### src/rtl/mips_pkg.sv
// Shared MIPS decode constants: opcodes, instruction field positions, default widths.
package mips_pkg;

  localparam int DEF_DATA_W  = 32;
  localparam int DEF_REG_CNT = 32;
  localparam int DEF_ADDR_W  = 5;

  localparam logic [5:0] R_FORM  = 6'h00;
  localparam logic [5:0] OP_SW   = 6'h2B;
  localparam logic [5:0] OP_BEQ  = 6'h04;
  localparam logic [5:0] OP_BNE  = 6'h05;
  localparam logic [5:0] OP_ANDI = 6'h0C;
  localparam logic [5:0] OP_ORI  = 6'h0D;
  localparam logic [5:0] OP_XORI = 6'h0E;

  localparam int OP_MSB  = 31;
  localparam int OP_LSB  = 26;
  localparam int RS_MSB  = 25;
  localparam int RS_LSB  = 21;
  localparam int RT_MSB  = 20;
  localparam int RT_LSB  = 16;
  localparam int RD_MSB  = 15;
  localparam int RD_LSB  = 11;
  localparam int IMM_MSB = 15;
  localparam int IMM_LSB = 0;

  // Instructions whose rt field is a source operand rather than the destination.
  function automatic logic op_uses_rt(input logic [5:0] op);
    return (op == R_FORM) || (op == OP_SW) || (op == OP_BEQ) || (op == OP_BNE);
  endfunction

  function automatic logic op_zero_ext(input logic [5:0] op);
    return (op == OP_ANDI) || (op == OP_ORI) || (op == OP_XORI);
  endfunction

endpackage

### src/rtl/id_stage_pipe_if.sv
// IF->ID instruction handshake, write-back port, EX hazard info and ID->EX stage outputs.
interface id_stage_pipe_if #(
  parameter int DATA_W = 32,
  parameter int ADDR_W = 5
);
  logic              in_valid;
  logic              in_ready;
  logic [31:0]       Ins;
  logic              wb_en;
  logic [ADDR_W-1:0] wb_addr;
  logic [DATA_W-1:0] wb_data;
  logic              ex_load;
  logic [ADDR_W-1:0] ex_dst;
  logic              out_valid;
  logic              out_ready;
  logic [DATA_W-1:0] Rdata1;
  logic [DATA_W-1:0] Rdata2;
  logic [DATA_W-1:0] Ed32;
  logic [ADDR_W-1:0] dst;
  logic              is_rform;

  modport master (
    output in_valid, Ins, wb_en, wb_addr, wb_data, ex_load, ex_dst, out_ready,
    input  in_ready, out_valid, Rdata1, Rdata2, Ed32, dst, is_rform
  );

  modport slave (
    input  in_valid, Ins, wb_en, wb_addr, wb_data, ex_load, ex_dst, out_ready,
    output in_ready, out_valid, Rdata1, Rdata2, Ed32, dst, is_rform
  );
endinterface

### src/rtl/regfile_2r1w.sv
// Two-read one-write register file, r0 reads zero, out-of-range reads zero, sync reset.
// ID_WB_BYPASS_EN: a same-cycle write is forwarded to matching read ports (write-first).
module regfile_2r1w #(
  parameter int DATA_W  = 32,
  parameter int REG_CNT = 32,
  parameter int ADDR_W  = 5
) (
  input  logic              clk,
  input  logic              rst,
  input  logic              wr_en,
  input  logic [ADDR_W-1:0] wr_addr,
  input  logic [DATA_W-1:0] wr_data,
  input  logic [ADDR_W-1:0] ra1,
  input  logic [ADDR_W-1:0] ra2,
  output logic [DATA_W-1:0] rd1,
  output logic [DATA_W-1:0] rd2
);
  localparam int DEPTH = 2 ** ADDR_W;
  localparam logic [ADDR_W:0] CNT = REG_CNT[ADDR_W:0];

  logic [DATA_W-1:0] regs [DEPTH];
  logic              wr_hit;

  function automatic logic valid_addr(input logic [ADDR_W-1:0] a);
    return (a != '0) && ({1'b0, a} < CNT);
  endfunction

  assign wr_hit = wr_en && valid_addr(wr_addr);

  always_ff @(posedge clk) begin
    if (rst) begin
      for (int i = 0; i < DEPTH; i++) regs[i] <= '0;
    end else if (wr_hit) begin
      regs[wr_addr] <= wr_data;
    end
  end

  always_comb begin
    rd1 = valid_addr(ra1) ? regs[ra1] : '0;
    rd2 = valid_addr(ra2) ? regs[ra2] : '0;
`ifdef ID_WB_BYPASS_EN
    if (wr_hit && (wr_addr == ra1)) rd1 = wr_data;
    if (wr_hit && (wr_addr == ra2)) rd2 = wr_data;
`endif
  end

endmodule

### src/rtl/id_stage_pipe.sv
// MIPS decode stage: register read, R/I decode, load-use stall, registered ID/EX output.
// Optional ID_WB_BYPASS_EN forwards same-cycle write-back into the operands captured.
module id_stage_pipe
  import mips_pkg::*;
#(
  parameter int DATA_W  = DEF_DATA_W,
  parameter int REG_CNT = DEF_REG_CNT,
  parameter int ADDR_W  = DEF_ADDR_W
) (
  input logic          CLK,
  input logic          RST,
  id_stage_pipe_if.slave bus
);
  logic [5:0]        opcode;
  logic [4:0]        rs_f, rt_f, rd_f;
  logic [15:0]       imm;
  logic [ADDR_W-1:0] rs_a, rt_a, rd_a;
  logic [DATA_W-1:0] rd1, rd2;

  logic              is_r_n;
  logic [ADDR_W-1:0] dst_n;
  logic [DATA_W-1:0] ext_n;
  logic              hazard;
  logic              accept;

  logic              vld_q;
  logic [DATA_W-1:0] rdata1_q, rdata2_q, ed32_q;
  logic [ADDR_W-1:0] dst_q;
  logic              is_r_q;

  assign opcode = bus.Ins[OP_MSB:OP_LSB];
  assign rs_f   = bus.Ins[RS_MSB:RS_LSB];
  assign rt_f   = bus.Ins[RT_MSB:RT_LSB];
  assign rd_f   = bus.Ins[RD_MSB:RD_LSB];
  assign imm    = bus.Ins[IMM_MSB:IMM_LSB];

  assign rs_a = ADDR_W'(rs_f);
  assign rt_a = ADDR_W'(rt_f);
  assign rd_a = ADDR_W'(rd_f);

  regfile_2r1w #(
    .DATA_W (DATA_W),
    .REG_CNT(REG_CNT),
    .ADDR_W (ADDR_W)
  ) u_rf (
    .clk    (CLK),
    .rst    (RST),
    .wr_en  (bus.wb_en),
    .wr_addr(bus.wb_addr),
    .wr_data(bus.wb_data),
    .ra1    (rs_a),
    .ra2    (rt_a),
    .rd1    (rd1),
    .rd2    (rd2)
  );

  always_comb begin
    is_r_n = (opcode == R_FORM);
    dst_n  = is_r_n ? rd_a : rt_a;
    if (is_r_n)                  ext_n = '0;
    else if (op_zero_ext(opcode)) ext_n = DATA_W'(imm);
    else                         ext_n = DATA_W'($signed(imm));
  end

  // Stall on a load in EX whose result this instruction reads.
  assign hazard = bus.ex_load && (bus.ex_dst != '0) &&
                  ((bus.ex_dst == rs_a) || (op_uses_rt(opcode) && (bus.ex_dst == rt_a)));

  assign bus.in_ready = !RST && !hazard && (!vld_q || bus.out_ready);
  assign accept       = bus.in_valid && bus.in_ready;

  always_ff @(posedge CLK) begin
    if (RST) begin
      vld_q    <= 1'b0;
      rdata1_q <= '0;
      rdata2_q <= '0;
      ed32_q   <= '0;
      dst_q    <= '0;
      is_r_q   <= 1'b0;
    end else if (accept) begin
      vld_q    <= 1'b1;
      rdata1_q <= rd1;
      rdata2_q <= rd2;
      ed32_q   <= ext_n;
      dst_q    <= dst_n;
      is_r_q   <= is_r_n;
    end else if (bus.out_ready) begin
      vld_q    <= 1'b0;
    end
  end

  assign bus.out_valid = vld_q;
  assign bus.Rdata1    = rdata1_q;
  assign bus.Rdata2    = rdata2_q;
  assign bus.Ed32      = ed32_q;
  assign bus.dst       = dst_q;
  assign bus.is_rform  = is_r_q;

endmodule

### src/flat_wrapper.sv
// flat-port wrapper written by rule: the top's interface ports become plain ports
module id_stage_pipe_flat import mips_pkg::*;
#(
  parameter int DATA_W  = DEF_DATA_W,
  parameter int REG_CNT = DEF_REG_CNT,
  parameter int ADDR_W  = DEF_ADDR_W
)
  (CLK, RST, bus_in_valid, bus_Ins, bus_wb_en, bus_wb_addr, bus_wb_data, bus_ex_load, bus_ex_dst, bus_out_ready, bus_in_ready, bus_out_valid, bus_Rdata1, bus_Rdata2, bus_Ed32, bus_dst, bus_is_rform);
  id_stage_pipe_if #(.DATA_W(DATA_W), .ADDR_W(ADDR_W)) bus_i ();
  input logic CLK;
  input logic RST;
  input wire logic [$bits(bus_i.in_valid)-1:0] bus_in_valid;
  input wire logic [$bits(bus_i.Ins)-1:0] bus_Ins;
  input wire logic [$bits(bus_i.wb_en)-1:0] bus_wb_en;
  input wire logic [$bits(bus_i.wb_addr)-1:0] bus_wb_addr;
  input wire logic [$bits(bus_i.wb_data)-1:0] bus_wb_data;
  input wire logic [$bits(bus_i.ex_load)-1:0] bus_ex_load;
  input wire logic [$bits(bus_i.ex_dst)-1:0] bus_ex_dst;
  input wire logic [$bits(bus_i.out_ready)-1:0] bus_out_ready;
  output wire logic [$bits(bus_i.in_ready)-1:0] bus_in_ready;
  output wire logic [$bits(bus_i.out_valid)-1:0] bus_out_valid;
  output wire logic [$bits(bus_i.Rdata1)-1:0] bus_Rdata1;
  output wire logic [$bits(bus_i.Rdata2)-1:0] bus_Rdata2;
  output wire logic [$bits(bus_i.Ed32)-1:0] bus_Ed32;
  output wire logic [$bits(bus_i.dst)-1:0] bus_dst;
  output wire logic [$bits(bus_i.is_rform)-1:0] bus_is_rform;
  assign bus_i.in_valid = bus_in_valid;
  assign bus_i.Ins = bus_Ins;
  assign bus_i.wb_en = bus_wb_en;
  assign bus_i.wb_addr = bus_wb_addr;
  assign bus_i.wb_data = bus_wb_data;
  assign bus_i.ex_load = bus_ex_load;
  assign bus_i.ex_dst = bus_ex_dst;
  assign bus_i.out_ready = bus_out_ready;
  assign bus_in_ready = bus_i.in_ready;
  assign bus_out_valid = bus_i.out_valid;
  assign bus_Rdata1 = bus_i.Rdata1;
  assign bus_Rdata2 = bus_i.Rdata2;
  assign bus_Ed32 = bus_i.Ed32;
  assign bus_dst = bus_i.dst;
  assign bus_is_rform = bus_i.is_rform;
  id_stage_pipe #(.DATA_W(DATA_W), .REG_CNT(REG_CNT), .ADDR_W(ADDR_W)) u_core (.CLK(CLK), .RST(RST), .bus(bus_i));
endmodule
### config.mk
export PLATFORM = asap7
export DESIGN_NAME = id_stage_pipe_flat
export DESIGN_NICKNAME = d
export VERILOG_FILES = /design/src/rtl/mips_pkg.sv /design/src/rtl/id_stage_pipe_if.sv /design/src/rtl/regfile_2r1w.sv /design/src/rtl/id_stage_pipe.sv /design/src/flat_wrapper.sv
export SDC_FILE = /design/constraint.sdc
export NUM_CORES = 2
export LEC_CHECK = 0
export BUFFER_PORTS_ARGS = -buffer_cell BUFx4_ASAP7_75t_R
export CORE_MARGIN = 2
export CORE_UTILIZATION = 35
export CORNER = BC
export DETAILED_ROUTE_END_ITERATION = 12
export SLEW_MARGIN = 20
export SYNTH_ARGS = -nofsm -noshare
export SYNTH_HDL_FRONTEND = slang
export SYNTH_SLANG_ARGS = --single-unit
### constraint.sdc
# times in ps, capacitances in fF
create_clock -name CLK -period 330 [get_ports CLK]
set_clock_uncertainty 15 [all_clocks]
set_input_delay 49.5 -clock CLK [delete_from_list [all_inputs] [get_ports CLK]]
set_output_delay 49.5 -clock CLK [all_outputs]
set_load 1 [all_outputs]
==> out/qor.yml <==
final_layout:
  finalNetCount: 7468
  mostFrequentLayoutCells: "DFFHQNx1 (1080), OA21x2 (1071), OAI21x1 (932), OA211x2 (812), NAND2x1 (794)"
  final_common_cell: "DFFHQNx1"
  antennaDiodeCount: 0
  drive_above_1_share: 0.394
  synthToLayoutAreaGrowth_pct: 6.24
floorplan:
  die_area_sq_um: 3060
  die_x_um: 55.3
  row_count: 189
  ioPinCount: 184
  die_y_um: 55.3
  start_util: 0.353
  core-area_sq_um: 2620
sta:
  setup_violations: 0
  hold_slack_ps: 12.2
  worst_slew_pin_slew_ps: 284
  rsz0062_at_grt: "no"
  fmax_mhz: 3280
  hold_viol_final: 0
  setup_slack_ps: 24.7
  slew_headroom: 0.112
  min_period_ps: 305
  fin_crit_sh: 0.925
  drv_slew: 0
  fin_setup_tns_ps: 0
run:
  drv_cap: 0
worst_setup_path:
  max_stage_delay_ps: 51
  cp_common_cell: "BUFx2"
  crit_chain: "BUFx2 -> BUFx2 -> BUFx12 -> INVx2 -> BUFx3 -> AND3x1 -> BUFx4"
  ff2ff_setup_slack_ps: 107
  crit_fanout: 48
  path_buf_inv: 6
  crit_required_ps: 266
  rr_worst_depth: 7
  crit_cells: 7
  startpoint_type: "input port"
  critical_path_class: "input port to output pin"
  critical_path_arrival_ps: 241
  cp-end-kind: "output pin"
  slowest_stage: "BUFx3"
  cp_top_family: "buffers and inverters"
route:
  num_vias: 75400
  postRouteAntennaNets: 0
  wirelength_m2_um: 10800
  wl_per_cell_um: 3.93
  dr_wl_m3_um: 15100
  dr.pass1.iters: 4
  drt_iter0_drc: 1751
  via_per_inst: 9.42
  routed_wl_um: 31500
  wl_m4_um: 4110
  drcViolationCount: 0
clock_tree:
  cts_tree: "built"
  path_clk_slew_ps: 14
  numCtsBuffers: 58
  cts.sinks: 1080
  post-cts-setup-buffers: 0
  root_buffer: "BUFx16f"
  clkLatencyLatePin_ps: 80
  htreeDepth: 2
  cts_buffer_depth: 3
place:
  dp_hpwl_um: 20600
  place_ws_ps: 12.3
  globalplace.congestion: 0.608
  portBuffers: 183
power_and_ir_drop:
  ir_drop_v: 0.00758
  p_total_w: 0.0118
  p_per_area_nw_per_um2: 12100
  p_leak_nw: 691
synth:
  syn_nets: 7570
  synthTopCellsByArea: "DFFHQNx1 (34%), OA21x2 (12%), OAI21x1 (12%)"
  synth-seq-area-share: 0.341
  synth-main-ff-cell: "DFFHQNx1"
  ys_ff_latch: 1080
  avgSynthCellArea_sq_um: 0.123
  async_flop_share: 0
  synth_top_cell_by_area: "DFFHQNx1"
  synthCells: 7490
  syn-cell-area_sq_um: 923
  yosysWarnings: 1
  synth_top_area_frac: 0.341
  ys_types: 34
grt:
  grtUsageTotal: 0.117
  grt_pass1_wl_um: 43000
  grt_pass1_vias: 61400
  grt_overflow: 0
  grt_max_degree: 98
run_status:
  status: "finished, final reports clean"
min_path:
  hold_class: "input port to register"
  min_path_cells: 3
## stage by stage
stage	area (sq um)	utilization	cells
6_report	980	0.375	8006
5_1_grt	980	0.375	8006
4_1_cts	979	0.374	8003
3_5_place_dp	936	0.358	7755
3_3_place_gp	935	0.358	7754
2_1_floorplan	923	-	7490
## state kept, by name, summed over array words and instances (netlist names)
signal / flops
u_core.u_rf.regs: 992
u_core.bus.dst: 5
u_core.bus.Rdata2: 32
u_core.bus.is_rform: 1
u_core.bus.Rdata1: 32
u_core.bus.Ed32: 17
u_core.bus.out_valid: 1
## cell usage after synthesis, drive strengths merged (56+ instances only)
library cell  count
DFFHQN         1080
OA21           1071
OAI21           932
BUF             854
NAND2           820
OA211           812
INV             641
AO21            332
OR3             319
AND2            191
AO32            107
AND3             73
OR4              68
AOI221           64
AO221            56
## worst paths after layout
path	from	end
worst min-delay path	bus_wb_data[10]	u_core.u_rf.regs[9][10]$_SDFFCE_PN0P_
worst max-delay path	RST	bus_in_ready
worst max register to register	u_core.bus.out_valid$_SDFFE_PP0P_	u_core.bus.Ed32[9]$_SDFFE_PP0P_
worst min register to register	u_core.bus.dst[1]$_SDFFE_PP0P_	u_core.bus.dst[1]$_SDFFE_PP0P_
## area by class of cell
class	instances	area (sq um)
clock buffers	96	32.0
clock inverters	13	1.36
fillers	12100	1630
inverters	641	28.2
multi-input cells	4915	515
flip-flops and latches	1080	315
well taps	569	16.6
repair buffers	692	71.8
## power breakdown
group	switching, W	leakage (nW)	internal, W
clock	0.00191	33.4	0.00290
combinational	0.00107	480	0.000826
sequential	0.0000723	178	0.00507
## cells by family (layout without fill, tap and decap cells)
group	count (synthesis)	count (layout)	share of synthesized area
XOR/XNOR	10	10	0.00175
buffers and inverters	1495	1442	0.101
flip-flops	1080	1080	0.341
AND/OR/NAND/NOR	1504	1504	0.145
AO/OA/AOI/OAI	3401	3401	0.411
## worst reg2reg max path, delay by kind of cell, from the launching register on
kind            cells  stage delay [ps]
compound gates      1               15
buf+inv             3               61
flops               1               39
simple gates        3               84
## repair_timing
item | 4_1_cts | 5_1_grt
endpoints found under the hold margin | 969 | 0
resized for setup | 0 | 0
endpoints found under the setup margin | 0 | 0
hold buffers | 139 | 0
## per-layer routing
metal  track usage  part of all wire
M2           0.263              0.34
M3           0.239              0.48
M4          0.0320              0.13
M5          0.0303             0.041
M6        0.000219           0.00070
M7         0.00298            0.0031
Note: power is estimated with default switching activity, not from simulation.
